## src/rtl/sram_arbiter_pkg.sv

```systemverilog
// Shared definitions for the two-port SRAM command arbiter: FSM states,
// port index constants and default bus widths.
package sram_arbiter_pkg;

   localparam int ADDR_W_DEF = 17;
   localparam int DATA_W_DEF = 32;

   localparam logic PORT_CPU = 1'b0;
   localparam logic PORT_DMA = 1'b1;

   typedef enum logic {
      StIdle = 1'b0,
      StBusy = 1'b1
   } state_t;

endpackage

```

## src/rtl/sram_arb_pick.sv

```systemverilog
// Two-way grant picker. Round-robin on ties by default; defining
// SRAM_ARBITER_FIXED_PRIO_EN makes the cache port always win ties.
module sram_arb_pick
   import sram_arbiter_pkg::*;
(
   input  logic [1:0] i_req,
   input  logic       i_lastGrant,
   output logic       o_grant
);

`ifdef SRAM_ARBITER_FIXED_PRIO_EN
   logic w_unused;
   assign w_unused = i_lastGrant;

   always_comb begin
      o_grant = i_req[PORT_CPU] ? PORT_CPU : PORT_DMA;
   end
`else
   // On a tie the port that was not served most recently wins.
   always_comb begin
      o_grant = PORT_CPU;
      if (i_req[PORT_CPU] && i_req[PORT_DMA]) begin
         o_grant = ~i_lastGrant;
      end else if (i_req[PORT_DMA]) begin
         o_grant = PORT_DMA;
      end
   end
`endif

endmodule

```

## src/rtl/sram_arbiter.sv

```systemverilog
// Shares one SRAM controller command port between the cache (port 0) and a
// DMA/video requester (port 1); optional SRAM_ARBITER_FIXED_PRIO_EN.
module sram_arbiter
   import sram_arbiter_pkg::*;
#(
   parameter int ADDR_W = ADDR_W_DEF,
   parameter int DATA_W = DATA_W_DEF
) (
   input  logic                clk,
   input  logic                reset,

   input  logic [ADDR_W-1:0]   s0_addr,
   input  logic [DATA_W-1:0]   s0_wrdata,
   input  logic [DATA_W/8-1:0] s0_bytesel,
   input  logic                s0_wren,
   input  logic                s0_strobe,
   output logic                s0_wait,
   output logic [DATA_W-1:0]   s0_rddata,

   input  logic [ADDR_W-1:0]   s1_addr,
   input  logic [DATA_W-1:0]   s1_wrdata,
   input  logic [DATA_W/8-1:0] s1_bytesel,
   input  logic                s1_wren,
   input  logic                s1_strobe,
   output logic                s1_wait,
   output logic [DATA_W-1:0]   s1_rddata,

   output logic [ADDR_W-1:0]   m_addr,
   output logic [DATA_W-1:0]   m_wrdata,
   output logic [DATA_W/8-1:0] m_bytesel,
   output logic                m_wren,
   output logic                m_strobe,
   input  logic                m_wait,
   input  logic [DATA_W-1:0]   m_rddata
);

   state_t r_state;
   state_t w_stateNext;

   logic r_grant;
   logic r_lastGrant;
   logic r_dropped;

   logic [1:0] w_req;
   logic       w_pick;
   logic       w_launch;
   logic       w_done;
   logic       w_ownerStrobe;
   logic       w_ack;

   assign w_req         = {s1_strobe, s0_strobe};
   assign w_ownerStrobe = (r_grant == PORT_DMA) ? s1_strobe : s0_strobe;

   sram_arb_pick u_pick (
      .i_req       (w_req),
      .i_lastGrant (r_lastGrant),
      .o_grant     (w_pick)
   );

   always_comb begin
      w_stateNext = r_state;
      w_launch    = 1'b0;
      w_done      = 1'b0;
      case (r_state)
         StIdle: begin
            if (|w_req) begin
               w_launch    = 1'b1;
               w_stateNext = StBusy;
            end
         end
         StBusy: begin
            if (!m_wait) begin
               w_done      = 1'b1;
               w_stateNext = StIdle;
            end
         end
         default: w_stateNext = StIdle;
      endcase
   end

   always_ff @(posedge clk or negedge reset) begin
      if (!reset) begin
         r_state <= StIdle;
      end else begin
         r_state <= w_stateNext;
      end
   end

   // A requester that lets go of its strobe mid-transaction forfeits the
   // completion; the SRAM access itself still runs to the end.
   always_ff @(posedge clk or negedge reset) begin
      if (!reset) begin
         m_addr      <= '0;
         m_wrdata    <= '0;
         m_bytesel   <= '0;
         m_wren      <= 1'b0;
         m_strobe    <= 1'b0;
         r_grant     <= PORT_CPU;
         r_lastGrant <= PORT_DMA;
         r_dropped   <= 1'b0;
      end else if (w_launch) begin
         m_addr      <= (w_pick == PORT_DMA) ? s1_addr    : s0_addr;
         m_wrdata    <= (w_pick == PORT_DMA) ? s1_wrdata  : s0_wrdata;
         m_bytesel   <= (w_pick == PORT_DMA) ? s1_bytesel : s0_bytesel;
         m_wren      <= (w_pick == PORT_DMA) ? s1_wren    : s0_wren;
         m_strobe    <= 1'b1;
         r_grant     <= w_pick;
         r_dropped   <= 1'b0;
      end else if (w_done) begin
         m_strobe    <= 1'b0;
         r_lastGrant <= r_grant;
         r_dropped   <= 1'b0;
      end else if ((r_state == StBusy) && !w_ownerStrobe) begin
         r_dropped   <= 1'b1;
      end
   end

   assign w_ack = (r_state == StBusy) && !m_wait && w_ownerStrobe && !r_dropped;

   assign s0_wait   = !(w_ack && (r_grant == PORT_CPU));
   assign s1_wait   = !(w_ack && (r_grant == PORT_DMA));
   assign s0_rddata = m_rddata;
   assign s1_rddata = m_rddata;

endmodule

```

## config.mk

```make
export PLATFORM = ihp-sg13g2
export DESIGN_NAME = sram_arbiter
export DESIGN_NICKNAME = d
export VERILOG_FILES = /design/src/rtl/sram_arbiter_pkg.sv /design/src/rtl/sram_arb_pick.sv /design/src/rtl/sram_arbiter.sv
export SDC_FILE = /design/constraint.sdc
export NUM_CORES = 1
export LEC_CHECK = 0
export ABC_AREA = 1
export BUFFER_PORTS_ARGS = -buffer_cell sg13g2_buf_4
export CAP_MARGIN = 40
export CORE_ASPECT_RATIO = 1.25
export CORE_MARGIN = 20
export CORE_UTILIZATION = 45
export DETAILED_ROUTE_END_ITERATION = 8
export PLACE_DENSITY = 0.8
export SYNTH_ARGS = -nofsm -noshare
export SYNTH_HDL_FRONTEND = slang
export SYNTH_SLANG_ARGS = --single-unit
```

## constraint.sdc

```tcl
create_clock -name clk -period 1.3 [get_ports clk]
set_clock_uncertainty 0.2 [all_clocks]
set_input_delay 0.065 -clock clk [delete_from_list [all_inputs] [get_ports clk]]
set_output_delay 0.065 -clock clk [all_outputs]
set_load 0.02 [all_outputs]
```

## ihp-sg13g2_excerpts/config.mk

```make
# Some lines of ihp-sg13g2/config.mk
# The design's config.mk overrides what is set with ?=.
export DONT_USE_CELLS += \
sg13g2_lgcp_1 \
sg13g2_sighold \
sg13g2_slgcp_1 \
sg13g2_dfrbp_2
export CORE_MARGIN ?= 17.5
export PLACE_DENSITY ?= 0.65
export MIN_ROUTING_LAYER    ?= Metal2
export MAX_ROUTING_LAYER    ?= Metal5
```

## ihp-sg13g2_excerpts/tech.lef

```lef
# Some lines of ihp-sg13g2/lef/sg13g2_tech.lef
LAYER Metal1
  TYPE ROUTING ;
  DIRECTION HORIZONTAL ;
  PITCH 0.42 ;
  WIDTH 0.16 ;
END Metal1
LAYER Metal2
  TYPE ROUTING ;
  DIRECTION VERTICAL ;
  PITCH 0.48 ;
  WIDTH 0.20 ;
END Metal2
LAYER Metal3
  TYPE ROUTING ;
  DIRECTION HORIZONTAL ;
  PITCH 0.42 ;
  WIDTH 0.20 ;
END Metal3
LAYER Metal4
  TYPE ROUTING ;
  DIRECTION VERTICAL ;
  PITCH 0.48 ;
  WIDTH 0.20 ;
END Metal4
LAYER Metal5
  TYPE ROUTING ;
  DIRECTION HORIZONTAL ;
  PITCH 0.42 ;
  WIDTH 0.20 ;
END Metal5
# Some lines of ihp-sg13g2/lef/sg13g2_stdcell.lef
SITE CoreSite
  CLASS CORE ;
  SIZE 0.48 BY 3.78 ;
END CoreSite
```

## ihp-sg13g2_excerpts/setRC.tcl

```tcl
# Some lines of ihp-sg13g2/setRC.tcl
# kohm/um and pF/um, for estimates until the routed wires are extracted.
set_layer_rc -layer Metal2 -resistance 2.53519E-03 -capacitance 1.69121E-04
set_layer_rc -layer Metal3 -resistance 1.54329E-03 -capacitance 1.82832E-04
set_layer_rc -layer Metal4 -resistance 6.31424E-04 -capacitance 1.66454E-04
set_layer_rc -layer Metal5 -resistance 6.84051E-04 -capacitance 8.57431E-05
set_wire_rc -signal -resistance 2.07259E-03 -capacitance 1.73072E-04
set_wire_rc -clock -resistance 2.48603E-03 -capacitance 1.44812E-04
```

## ihp-sg13g2_excerpts/cells.lib

```liberty
/* Parts of the Liberty data used for synthesis and timing (excerpt, values as in the source).
   Cells: for some kinds of gate, the type with the most instances after synthesis of the first run.
   Some cells of the worst setup path after layout of the first run are included. Some of that
   path's arcs have their delay table, in full. Further tables are examples, with their first few
   index points only. Everything else is left out. */
/* ihp-sg13g2/lib/sg13g2_stdcell_typ_1p20V_25C.lib */
library (sg13g2_stdcell_typ_1p20V_25C) {
  delay_model : table_lookup;
  capacitive_load_unit (1,pf);
  leakage_power_unit : "1pW";
  time_unit : "1ns";
  voltage_unit : "1V";
  input_threshold_pct_fall : 50;
  input_threshold_pct_rise : 50;
  nom_temperature : 25;
  nom_voltage : 1.2;
  output_threshold_pct_fall : 50;
  output_threshold_pct_rise : 50;
  slew_lower_threshold_pct_fall : 20;
  slew_lower_threshold_pct_rise : 20;
  slew_upper_threshold_pct_fall : 80;
  slew_upper_threshold_pct_rise : 80;
  operating_conditions (sg13g2_stdcell_typ_1p20V_25C) {
    process : 1;
    temperature : 25;
    voltage : 1.2;
  }
  lu_table_template (TIMING_DELAY_7x7ds1) {
    variable_1 : input_net_transition;
    variable_2 : total_output_net_capacitance;
  }
  power_lut_template (passive_POWER_7x1ds1) {
    variable_1 : input_transition_time;
  }
  cell (sg13g2_a21oi_1) {
    area : 9.072;
    cell_leakage_power : 114.477;
    pin (Y) {
      direction : "output";
      function : "!((A1*A2)+B1)";
    }
    pin (A1) {
      direction : "input";
      capacitance : 0.00301392;
    }
    pin (A2) {
      direction : "input";
      capacitance : 0.00304949;
    }
    pin (B1) {
      direction : "input";
      capacitance : 0.00287829;
    }
  }
  cell (sg13g2_buf_1) {
    area : 7.2576;
    cell_leakage_power : 110.317;
    pin (X) {
      direction : "output";
      function : "A";
    }
    pin (A) {
      direction : "input";
      capacitance : 0.00226339;
    }
  }
  cell (sg13g2_buf_4) {
    area : 14.5152;
    pin (X) {
      direction : "output";
      function : "A";
      timing () {
        related_pin : "A";
        timing_sense : positive_unate;
        timing_type : combinational;
        cell_fall (TIMING_DELAY_7x7ds1) {
          index_1 ("0.0186, 0.0966, 0.174, 0.3294, 0.6408, 1.263, 2.5074");
          index_2 ("0.001, 0.0936, 0.156, 0.2592, 0.432, 0.72, 1.2");
          values ( \
            "0.0624446, 0.126646, 0.162059, 0.219971, 0.3164, 0.47678, 0.744084", \
            "0.0998451, 0.165055, 0.200625, 0.258456, 0.354944, 0.515315, 0.782426", \
            "0.124525, 0.191821, 0.227359, 0.285247, 0.381483, 0.541902, 0.809068", \
            "0.159644, 0.231784, 0.267445, 0.325087, 0.421314, 0.581694, 0.848629", \
            "0.206049, 0.287523, 0.324136, 0.381138, 0.476863, 0.636349, 0.903047", \
            "0.260422, 0.356317, 0.393672, 0.451581, 0.546171, 0.704788, 0.970741", \
            "0.316414, 0.433542, 0.476436, 0.536923, 0.632485, 0.792146, 1.05667" \
          );
        }
      }
    }
    pin (A) {
      direction : "input";
      capacitance : 0.00370215;
    }
  }
  cell (sg13g2_dfrbpq_1) {
    area : 48.9888;
    cell_leakage_power : 510.516;
    pin (Q) {
      direction : "output";
      function : "IQ";
    }
    pin (CLK) {
      direction : "input";
      capacitance : 0.00276968;
      internal_power () {
        rise_power (passive_POWER_7x1ds1) {
          index_1 ("0.0186, 0.0966, 0.174");
          values ( \
            "0.0110468, 0.0106605, 0.0106869" \
          );
        }
      }
    }
    pin (D) {
      direction : "input";
      capacitance : 0.00141962;
    }
    pin (RESET_B) {
      direction : "input";
      capacitance : 0.00508666;
    }
    ff (IQ,IQN) {
      clear : "RESET_B'";
      clocked_on : "CLK";
      next_state : "D";
    }
  }
  cell (sg13g2_inv_1) {
    area : 5.4432;
    cell_leakage_power : 63.0032;
    pin (Y) {
      direction : "output";
      function : "!(A)";
    }
    pin (A) {
      direction : "input";
      capacitance : 0.00286745;
    }
  }
  cell (sg13g2_nand2_1) {
    area : 7.2576;
    cell_leakage_power : 81.2456;
    pin (Y) {
      direction : "output";
      function : "!(A*B)";
    }
    pin (A) {
      direction : "input";
      capacitance : 0.00288593;
    }
    pin (B) {
      direction : "input";
      capacitance : 0.00297812;
    }
  }
  cell (sg13g2_nand4_1) {
    area : 10.8864;
    pin (Y) {
      direction : "output";
      function : "!(A*B*C*D)";
      timing () {
        related_pin : "A";
        timing_sense : negative_unate;
        timing_type : combinational;
        cell_fall (TIMING_DELAY_7x7ds1) {
          index_1 ("0.0186, 0.0966, 0.174, 0.3294, 0.6408, 1.263, 2.5074");
          index_2 ("0.001, 0.0234, 0.039, 0.0648, 0.108, 0.18, 0.3");
          values ( \
            "0.0571422, 0.23621, 0.358715, 0.560983, 0.899797, 1.46363, 2.40448", \
            "0.0832838, 0.269501, 0.392465, 0.595222, 0.934148, 1.49842, 2.43911", \
            "0.101703, 0.302745, 0.426483, 0.629321, 0.968394, 1.53301, 2.47339", \
            "0.128065, 0.362824, 0.492718, 0.69756, 1.03638, 1.60097, 2.54196", \
            "0.166688, 0.458366, 0.607765, 0.829731, 1.17673, 1.74079, 2.68016", \
            "0.222943, 0.598115, 0.783269, 1.04512, 1.43144, 2.02012, 2.9652", \
            "0.306275, 0.798252, 1.03454, 1.36326, 1.83016, 2.50546, 3.51282" \
          );
        }
      }
    }
    pin (A) {
      direction : "input";
      capacitance : 0.00287103;
    }
    pin (B) {
      direction : "input";
      capacitance : 0.00301034;
    }
    pin (C) {
      direction : "input";
      capacitance : 0.00302907;
    }
    pin (D) {
      direction : "input";
      capacitance : 0.00299934;
    }
  }
}
```

# ---- Word-level counts from Yosys, hierarchy flattened
# Index checks and enable logic that the tools add are counted.
dict set report totals {
  ff_bits 59
  in_bits 145
  out_inout_bits 121
  wordCells 47
}
dict set report classes {
  muxes 18
  bitwise 4
  n_reduce_logical 16
}
# operator n
set ops {}
lappend ops {{$mux 32} 1}
lappend ops {{$mux 17} 1}
lappend ops {{$mux 1} 14}
lappend ops {{$logic_and 1x1->1} 7}
lappend ops {{$logic_not 1->1} 5}
lappend ops {{$mux 4} 1}
lappend ops {{$not 1->1} 4}
lappend ops {{$reduce_bool 3->1} 1}
lappend ops {{$pmux 1 s2} 1}
lappend ops {{$reduce_and 2->1} 1}
lappend ops {{$reduce_bool 2->1} 1}
lappend ops {{$reduce_or 2->1} 1}

# ---- Longest topological paths before layout
# Gate-level depths: netlist of the first run.
dict set report depth {
  word_depth 6
  depth_mapped 9
  mapped_depth_nobuf 6
}

# ---- Cells and area by module
# From an unflattened synthesis of the first run, not the netlist that was laid out.
dict set report unflattened {
  cells_unflattened 495
  hier_area_um2 6793.1
}
# module instances cells_per_inst area_each_um2 seq_area_each_um2
set modules_own_cells {}
lappend modules_own_cells {sram_arbiter 1 493 6771.3 2890.3}
lappend modules_own_cells {sram_arb_pick 1 2 21.8 0.0}

# ---- Least setup slack after synthesis of the first run
# Ideal clock, no wire load.
dict set report synth_path {
  path_type {register -> register}
  startpoint {register r_lastGrant}
  endpoint {register m_wrdata[20]}
  setup_time_ps 117
  arrival_time_ps 673
  slack_ps 310
  stages_incl_launch_ff 10
  path_buffers 3
  synth_period_minus_slack_ps 990
  path_cell_list {dfrbpq_1 > inv_4 > nand2_2 > buf_8 > nand2_2 > buf_16 > buf_16 > nand2_2 > nand3_1 > nand2_1}
}
dict set report synth_via {
  elab_chain_cells 3
}
# item line_no
set synth_rtl {}
lappend synth_rtl {{start: declaration} sram_arbiter.sv:41} ;# logic r_lastGrant;
lappend synth_rtl {{start signal: assignment} sram_arbiter.sv:111} ;# r_lastGrant <= r_grant;
lappend synth_rtl {{$not 1->1} sram_arb_pick.sv:23} ;# o_grant = ~i_lastGrant;
lappend synth_rtl {{$mux 1} sram_arb_pick.sv:22} ;# if (i_req[PORT_CPU] && i_req[PORT_DMA]) begin
lappend synth_rtl {{$mux 32} sram_arbiter.sv:103} ;# m_wrdata <= (w_pick == PORT_DMA) ? s1_wrdata : s0_wrdata;
lappend synth_rtl {{end signal: assignment} sram_arbiter.sv:103}
lappend synth_rtl {{end: declaration} sram_arbiter.sv:29} ;# output logic [DATA_W-1:0] m_wrdata,
# Every way passes these cells.
# A chain may end at the register's enable or synchronous reset.

# ---- Worst setup path in the final report of the first run
dict set report layout_path {
  startpoint {register r_state}
  endpoint {output s1_wait}
}
dict set report layout_via {
  elab_chain_cells 5
}
# item line_no
set layout_rtl {}
lappend layout_rtl {{start: declaration} sram_arbiter.sv:37} ;# state_t r_state;
lappend layout_rtl {{start signal: assignment} sram_arbiter.sv:83} ;# r_state <= StIdle;
lappend layout_rtl {{start signal: assignment} sram_arbiter.sv:85} ;# r_state <= w_stateNext;
lappend layout_rtl {{$logic_and 1x1->1 (3 in a row)} sram_arbiter.sv:118} ;# assign w_ack = (r_state == StBusy) && !m_wait && w_ownerStrobe && !r_dropped;
lappend layout_rtl {{$logic_and 1x1->1} sram_arbiter.sv:121} ;# assign s1_wait = !(w_ack && (r_grant == PORT_DMA));
lappend layout_rtl {{$logic_not 1->1} sram_arbiter.sv:121}
lappend layout_rtl {{end: declaration} sram_arbiter.sv:25} ;# output logic s1_wait,
# Every way passes these cells.

# ---- Use of the excerpt's cells after synthesis of the first run
# lib_cell n area_um2
set synth_cells_by_type {}
lappend synth_cells_by_type {nand2_1 116 841.9}
lappend synth_cells_by_type {inv_1 114 620.5}
lappend synth_cells_by_type {buf_1 74 537.1}
lappend synth_cells_by_type {dfrbpq_1 59 2890.3}
lappend synth_cells_by_type {a21oi_1 3 27.2}
lappend synth_cells_by_type {nand4_1 2 21.8}
lappend synth_cells_by_type {{types not in the excerpt (10)} 187 2057.5}
lappend synth_cells_by_type {{all cells} 555 6996.3}

# ---- Cell delays on the worst setup path of the routed design of the first run
# With extracted wires. A load is pins plus wire; the timer also models wire resistance, so a delay can differ from the table's value at that load.
dict set report layout_path_start {
  path_type {register -> output}
  launch_clock_arrival_ns 0.3235
}
# lib_cell arc edge_in_out wire_delay_in_ns input_slew_ns load_pF cell_delay_ns out_arrival_ns
set layout_arcs {}
lappend layout_arcs {dfrbpq_1 CLK->Q rise->rise 0.0000 0.0307 0.0210 0.2204 0.5440}
lappend layout_arcs {inv_2 A->Y rise->fall 0.0002 0.0924 0.0178 0.0631 0.6073}
lappend layout_arcs {nor2_2 A->Y fall->rise 0.0002 0.0453 0.0236 0.1172 0.7246}
lappend layout_arcs {nand4_1 A->Y rise->fall 0.0004 0.1118 0.0061 0.1301 0.8550}
lappend layout_arcs {buf_4 A->X fall->fall 0.0001 0.1121 0.0259 0.1222 0.9773}
dict set report layout_path_end {
  arrival_time_ns 0.9778
  required_ns 1.0350
  slack_ns 0.0572
}

==> flow_summary.ini, run 1 <==
[route]
wl_metal4_um = 2160
firstDrtPassIters = 4
vias_per_cell = 5.58
drt-initial-drc-count = 296
drt_wl_total_um = 25700
wl_metal2_um = 14000
drcViolationCount = 0
vias = 4801
wl_per_cell_um = 29.8
wl_metal3_um = 9480
postRouteAntennaNets = 0

[yosys]
yosysWarnings = 1
syn_inst = 555
synth_top_area_cell = dfrbpq_1
netlist_top_cells_count = nand2_1, inv_1, nand3_1
synth.most_common_cell = nand2_1
seq_area_frac_synth_pct = 41.3
ys_seq_elements = 59
synthFlopType = dfrbpq_1
synth.distinct_cells = 16
yosys-top-cells-area = dfrbpq_1, nand3_1, nand2_1, inv_1, nand2_2
syn_area_um2 = 7000
synthDominantCellAreaShare_pct = 41.3
syn_avg_cell_area_um2 = 12.6
synth.net_count = 700

[run_status]
violations = fanout limit
status = finished with violations

[sta]
final_max_slew_viol_count = 0
post-route-period-util_pct = 95.6
worst_slew_pin_slew_ns = 0.238
hold_viol = 0
drv_fanout = 1
setup_violations = 0
post-route-min-period_ns = 1.24
max_freq_mhz = 805
slew_headroom_pct = 90.5

[worst_setup_path]
end_kind = output port
critPathKind = reg -> out
cp-startpoint = r_state
critPathRequiredTime_ns = 1.03
crit_path_max_incr_delay_ns = 0.22
r2r_cells = 5
crit_arrival_ns = 0.98
crit_end = s1_wait
critPathLaunchType = register
r2r_slack_ns = 0.07
reg2reg_from = r_state
cpMaxStageDelayCell = dfrbpq_1
rr_endpoint = r_state
path_max_fanout = 5
path_cells = inv_2, nor2_2, nand4_1, buf_4

[layout]
seqCellArea_um2 = 2890
multi_input_area_um2 = 2500
antenna_cells = 0
nNetsFinal = 1003
drive_above_1_share_pct = 29.7
syn_to_final_growth_pct = 68.4
fillers = 561
postLayoutCoreUtil_pct = 77.8

[floorplan]
die_w_um = 152
start_util_pct = 46.2
die_height_um = 179
die-area_um2 = 27200
core_um2 = 15200
std_cell_rows = 36
taps = 0
pin_count = 266

[global_routing]
grt_max_degree = 17
grt_first_pass_wirelength_um = 37700
antenna_found_initial = 0
metal4_usage_pct = 2.04
grt_most_used_layer = Metal2
overflow = 0
grtUsageTotal_pct = 12.9
grt_pass1_vias = 4715
grt_use_metal2_pct = 36.8
use_metal3_pct = 16.0

[clock_tree]
h-tree-depth = 4
cts_tree = built
numCtsBuffers = 17
cts.sinks = 59
insertion_delay_ns = 0.33
cts_buffer_depth = 2
path_clk_slew_ns = 0.03
root_buffer = buf_4

[place]
place.gp.congestion = 0.601
dpl.hpwl_um = 14800
port_buffers = 169

[power_and_ir_drop]
total_power_uw = 6740
ir_drop_mv = 10.8
power_density_nw_per_um2 = 572
p_leak_uw = 0.355

[run]
drv_cap = 0

[worst_hold_path]
hold_class = reg -> reg
holdPathStages = 2
per-stage QoR:
stage                     setup slack, ns  hold WS [ns]  cells  area [um2]  TNS [ns]
after global placement              0.119       -0.0699    688        8940         0
after detailed placement           0.0700       -0.0699    688        8940         0
final                              0.0572        0.0945    861       11800         0
after global routing             -0.00468         0.111    861       11800  -0.00468
after CTS                          0.0115        -0.168    853       11700         0
after floorplan                     0.310       -0.0380    555        7000         0
critical path: cells and delay by family (launching register included):
kind	cells	cell delay, ns
DFF	1	0.22
buffers and inverters	2	0.18
and+or+nand+nor	2	0.25
where the power goes:
group	total (uW)	internal [uW]	switching [uW]
logic	2090	1050	1030
registers	3190	3010	181
clock network	1460	936	528
area by class of cell:
cell class / count / share of cell area (%)
flip-flops and latches: 59 / 24.5
inverters: 115 / 5.37
clock inverters: 5 / 0.231
clock buffers: 17 / 3.33
repair buffers: 378 / 45.3
multi-input cells: 287 / 21.2
worst min-delay path by stage:
| stage | startpoint | end | slack [ns] |
|---|---|---|---|
| floorplan | reset | m_addr[0] | -0.04 |
| global placement | m_rddata[1] | s0_rddata[1] | -0.07 |
| detailed placement | m_rddata[1] | s0_rddata[1] | -0.07 |
| CTS | s1_wrdata[16] | m_wrdata[16] | -0.17 |
| global route | m_wrdata[2] | m_wrdata[2] | 0.11 |
| finish | m_wrdata[26] | m_wrdata[26] | 0.09 |
routing by layer:
layer,vias up,part of all wire [%]
Metal3,295,37
Metal4,0,8.4
Metal2,2239,55
Metal1,2267,-
Metal5,-,0
timing repair:
action                                 4_1_cts  5_1_grt
setup buffers                                0        5
gates resized for setup                      1        4
hold buffers                               143        3
endpoints found under the hold margin      151        3
setup endpoints to repair                    2       21
pin swaps                                    0        2
gates cloned                                 0        0
kinds of logic after synthesis:
logic type | Yosys count | share of synthesized area [%]
buffers and inverters | 209 | 23.0
AND/OR/NAND/NOR | 280 | 34.7
AO/OA/AOI/OAI | 7 | 0.960
flip-flops | 59 | 41.3
state kept, by name, summed over array words and instances (netlist names):
signal	count
r_grant	1
r_state	1
m_wrdata	32
m_bytesel	4
r_dropped	1
m_strobe	1
m_addr	17
m_wren	1
r_lastGrant	1
placed cells by master, fill, tap and decap left out:
cell type,netlist,routed
buf_2,11,10
buf_4,0,172
nand2_1,116,116
inv_4,1,1
nand3_1,108,108
a21oi_1,3,3
dfrbpq_1,59,58
nand2_2,51,51
inv_2,0,1
o21ai_1,3,3
nor2_2,2,3
dlygate4sd2_1,0,1
dfrbpq_2,0,1
dlygate4sd3_1,0,145
inv_1,114,118
buf_1,74,50
nand4_1,2,2
a21o_1,1,1
buf_8,3,17
Note: power is estimated with default switching activity, not from simulation.
==> inputs of run 2 (changes only) <==
--- a/config.mk
+++ b/config.mk
@@ -5,7 +5,6 @@
 export SDC_FILE = /design/constraint.sdc
 export NUM_CORES = 1
 export LEC_CHECK = 0
-export ABC_AREA = 1
 export BUFFER_PORTS_ARGS = -buffer_cell sg13g2_buf_4
 export CAP_MARGIN = 40
 export CORE_ASPECT_RATIO = 1.25
==> flow_summary.ini, run 2 <==
[route]
postRouteAntennaNets = 0
drt_wl_total_um = 26700
firstDrtPassIters = 5
vias = 5171
wl_per_cell_um = 33.3
drt-initial-drc-count = 517
wl_metal4_um = 2410
wl_metal3_um = 10000
drcViolationCount = 0
vias_per_cell = 6.44
wl_metal2_um = 14300

[sta]
setup_violations = 0
worst_slew_pin_slew_ns = 0.245
setup_tns_ns = 0
hold_viol = 0
post-route-period-util_pct = 98.3
drv_fanout = 1
post-route-min-period_ns = 1.28
final_max_slew_viol_count = 0
max_freq_mhz = 782
slew_headroom_pct = 90.2

[worst_setup_path]
critPathRequiredTime_ns = 1.30
critPathKind = in -> reg
critPathLaunchType = input pin
crit_arrival_ns = 1.28
end_kind = register
r2r_cells = 5
path_max_fanout = 8

[yosys]
yosysWarnings = 1
netlist_top_cells_count = a21oi_1, buf_1, dfrbpq_1
synth_top_area_cell = dfrbpq_1
ys_seq_elements = 59
syn_avg_cell_area_um2 = 15.2
synthFlopType = dfrbpq_1
synth.net_count = 617
synth.distinct_cells = 20
seq_area_frac_synth_pct = 40.4
synthDominantCellAreaShare_pct = 40.4
synth.most_common_cell = a21oi_1
yosys-top-cells-area = dfrbpq_1, a21oi_1, a221oi_1, buf_1, o21ai_1
syn_area_um2 = 7160
syn_inst = 472

[layout]
top_regs = m_wrdata x32, m_addr x17, m_bytesel x4
final_common_cell = buf_4
syn_to_final_growth_pct = 71.0
antenna_cells = 0
layout.cells.non_filler = 803
largest_register_ffs = 32
drive_above_1_share_pct = 27.4
most-common-layout-cells = buf_4, dlygate4sd3_1, a21oi_1, buf_1
regMostFlops = m_wrdata
nNetsFinal = 945

[clock_tree]
cts.sinks = 59
cts_buffer_depth = 2
path_clk_slew_ns = 0.03
root_buffer = buf_4
numCtsBuffers = 17
insertion_delay_ns = 0.33
cts_tree = built
h-tree-depth = 4

[power_and_ir_drop]
swShare_pct = 26.4
power_switching_uw = 1800
comb_power_share_pct = 31.9
pwr-share-clk_pct = 21.8
seq_power_share_pct = 46.3
ir_drop_mv = 13.0
power.internal_uw = 5000
power_density_nw_per_um2 = 556
p_leak_uw = 0.351

[floorplan]
die-area_um2 = 27700
die_height_um = 181
std_cell_rows = 36
pin_count = 266
taps = 0
core_um2 = 15300
start_util_pct = 46.8
die_w_um = 153

[run]
drv_cap = 0

[place]
place.gp.congestion = 0.572
port_buffers = 169
dp_cells = 622
dpl.hpwl_um = 16400

[global_routing]
grt_pass1_vias = 4962
grt_first_pass_wirelength_um = 38400
grt_max_degree = 17
grtUsageTotal_pct = 12.5
antenna_found_initial = 0
overflow = 0

[run_status]
status = finished with violations
violations = fanout limit

[worst_hold_path]
hold_class = in -> reg
holdPathStages = 5
==> run 2: final cells by class <==
| cell class | count | area [um2] |
|---|---|---|
| clock inverter | 5 | 27.2 |
| clock buffer | 17 | 392 |
| fill | 523 | 3050 |
| inverter | 5 | 38.1 |
| sequential | 59 | 2890 |
| multi-input combinational | 290 | 2940 |
| timing repair buffer | 427 | 5940 |
==> run 2: logic make-up after synthesis <==
kind of cell    synth area share [%]
simple gates                    8.29
buf+inv                         18.7
compound gates                  32.6
flops                           40.4
==> run 2: critical path, cell delays in order <==
cell	delay, ns
dlygate4sd3_1	0.35
buf_4	0.11
nor2b_2	0.13
buf_8	0.10
o21ai_1	0.05
dlygate4sd3_1	0.38
a21oi_1	0.09
==> run 2: routing by layer <==
layer	vias to the layer above	global-route usage, %	part of all wire (%)
Metal5	-	0	0
Metal4	0	1.29	9.0
Metal3	388	16.5	38
Metal2	2420	34.8	53
Metal1	2363	-	-
==> run 2: power by group through the flow <==
stage                     Combinational, uW  Clock (uW)  Sequential (uW)
after floorplan                         732           0             3330
after global placement                 1680           0             3150
after detailed placement               1720           0             3150
after CTS                              2060        1490             3140
after global routing                   2310        1580             3190
final                                  2170        1480             3150
==> run 2: path summary, 6_finish.rpt <==
| check | from | to | slack [ns] |
|---|---|---|---|
| max reg2reg | r_lastGrant | m_bytesel[2] | 0.08 |
| min reg2reg | m_wrdata[2] | m_wrdata[2] | 0.09 |
| min | s1_strobe | m_wren | 0.03 |
| max | s0_strobe | m_bytesel[2] | 0.02 |
| max in group asynchronous | reset | m_wrdata[22] | 0.41 |
| min in group asynchronous | reset | m_addr[6] | 0.19 |
==> run 2: repair_timing <==
item | CTS | global route
gates resized for setup | 1 | 6
hold endpoints to repair | 150 | 26
pin swaps | 0 | 1
setup buffers | 1 | 1
hold buffers | 130 | 28
endpoints found under the setup margin | 2 | 7
==> run 2: per-stage QoR <==
step                setup slack (ns)  total power, uW  hold slack [ns]  utilization, %  instance area [um2]
floorplan                      0.344             4060          -0.0535               -                 7160
global placement               0.191             4830          -0.0699            60.2                 9210
detailed placement             0.144             4870          -0.0699            60.2                 9210
CTS                           0.0112             6690           -0.145            76.9                11800
global route                 -0.0276             7080           0.0260            80.1                12200
finish                        0.0218             6800           0.0251            80.1                12200
==> inputs of run 3 (changes only) <==
--- a/config.mk
+++ b/config.mk
@@ -9,9 +9,9 @@
 export CAP_MARGIN = 40
 export CORE_ASPECT_RATIO = 1.25
 export CORE_MARGIN = 20
-export CORE_UTILIZATION = 45
+export CORE_UTILIZATION = 30
 export DETAILED_ROUTE_END_ITERATION = 8
-export PLACE_DENSITY = 0.8
+export PLACE_DENSITY = 0.56
 export SYNTH_ARGS = -nofsm -noshare
 export SYNTH_HDL_FRONTEND = slang
 export SYNTH_SLANG_ARGS = --single-unit
==> flow_summary.ini, run 3 (same netlist as run 2, synthesis figures left out) <==
[route]
vias_per_cell = 5.82
wl_per_cell_um = 31.9
drcViolationCount = 0
drt_wl_total_um = 25200
vias = 4598
drt-initial-drc-count = 271
postRouteAntennaNets = 0
firstDrtPassIters = 4

[place]
dp_cells = 623
place.gp.congestion = 0.565
dpl.hpwl_um = 17500
port_buffers = 169
place_area_um2 = 9260

[layout]
drive_above_1_share_pct = 28.4
syn_to_final_growth_pct = 73.3
stdcell_area_um2 = 12400
regMostFlops = m_wrdata
antenna_cells = 0
final_common_cell = buf_4
seqCellArea_um2 = 2890
multi_input_area_um2 = 2940
largest_register_ffs = 32
most-common-layout-cells = buf_4, dlygate4sd3_1, a21oi_1, buf_1
fillers = 1227
nNetsFinal = 932
top_regs = m_wrdata x32, m_addr x17, m_bytesel x4
layout.cells.non_filler = 790

[sta]
post-route-min-period_ns = 1.24
final_max_slew_viol_count = 0
setup_tns_ns = 0
slew_headroom_pct = 90.3
rsz0062_at_grt = false
whs_ns = 0.0337
hold_viol = 0
post-route-period-util_pct = 95.6
worst_slew_pin_slew_ns = 0.244
drv_fanout = 1
setup_violations = 0
max_freq_mhz = 805

[worst_setup_path]
crit_arrival_ns = 1.21
crit_buf_inv = 6
critPathKind = in -> reg
r2r_cells = 5
critPathRequiredTime_ns = 1.27
reg2reg_from = r_lastGrant
path_max_fanout = 7
critPathLaunchType = input pin
crit_path_max_incr_delay_ns = 0.41
cpMaxStageDelayCell = dlygate4sd3_1
r2r_slack_ns = 0.11
cp-startpoint = s1_strobe
critPathTopFamily = buffers and inverters
end_kind = register
path_cells = buf_4, dlygate4sd3_1, inv_4, buf_2, buf_1, buf_1, o21ai_1, a21oi_1
rr_endpoint = m_addr[8]
path_common_cell = buf_1

[clock_tree]
root_buffer = buf_8
cts_buffer_depth = 2
cts.sinks = 59
cts_tree = built
numCtsBuffers = 17
path_clk_slew_ns = 0.03
insertion_delay_ns = 0.29
h-tree-depth = 4

[floorplan]
die_w_um = 178
taps = 0
std_cell_rows = 44
pin_count = 266
core_um2 = 22900
die_height_um = 213
start_util_pct = 31.2
die-area_um2 = 37900

[worst_hold_path]
hold_path_end = m_wrdata[21]
hold_path_startpoint = s1_strobe
holdPathStages = 4
hold_class = in -> reg

[power_and_ir_drop]
power_density_nw_per_um2 = 630
ir_drop_mv = 19.1
total_power_uw = 7810
p_leak_uw = 0.799

[global_routing]
antenna_found_initial = 0
grt_pass1_vias = 4943
grtUsageTotal_pct = 8.80
overflow = 0
grt_first_pass_wirelength_um = 36500
grt_max_degree = 17

[run]
drv_cap = 0

[run_status]
violations = fanout limit
status = finished with violations
[run 3: cell types whose count changed in the layout (fill, tap and decap cells not counted), moves of 2 or more]
cell           delta
buf_4             -2
buf_1             -5
dlygate4sd3_1    -13
buf_8            -13
buf_2             +4
buf_16           +16
[run 3: through the flow]
step	util (%)	setup WS [ns]
after floorplan	-	0.344
after global placement	40.4	0.114
after detailed placement	40.4	0.0941
after CTS	53.1	0.00546
after global routing	54.1	0.00311
final	54.1	0.0577
[run 3: worst min-delay path, cell delays in order]
cell,delay [ns]
buf_4,0.07
or2_1,0.21
a21oi_1,0.11
a21oi_1,0.03
[run 3: cell type report]
class                           instances  share of cell area (%)
Clock buffer                           17                    6.04
Sequential cell                        59                    23.3
Inverter                                5                   0.322
Clock inverter                          5                   0.219
Timing Repair Buffer                  414                    46.4
Multi-Input combinational cell        290                    23.7
[run 3: worst max path at each step]
| stage | end | slack, ns | depth (start not counted) |
|---|---|---|---|
| global placement | m_wrdata[0] | 0.11 | 6 |
| detailed placement | m_wrdata[1] | 0.09 | 6 |
| finish | m_addr[8] | 0.06 | 8 |
| floorplan | s0_wait | 0.34 | 5 |
| global route | s1_wait | 0.003 | 4 |
| CTS | s1_wait | 0.005 | 4 |
[run 3: per-layer routing]
metal   up-vias  GRT usage, %  wire, um
Metal3      104          13.8     11300
Metal2     2154          22.0     13300
Metal5        -             0         0
Metal4        0         0.249       518
Metal1     2340             -         -
[run 3: what timing repair did]
item	4_1_cts	5_1_grt
pin swaps	0	1
endpoints found under the hold margin	138	14
resized for setup	0	6
hold buffers	130	14
endpoints found under the setup margin	2	19
setup buffers	1	0
[run 3: report_power, final]
group | internal [uW] | switching [uW]
Clock | 1850 | 709
Combinational | 1090 | 1020
Sequential | 2960 | 182
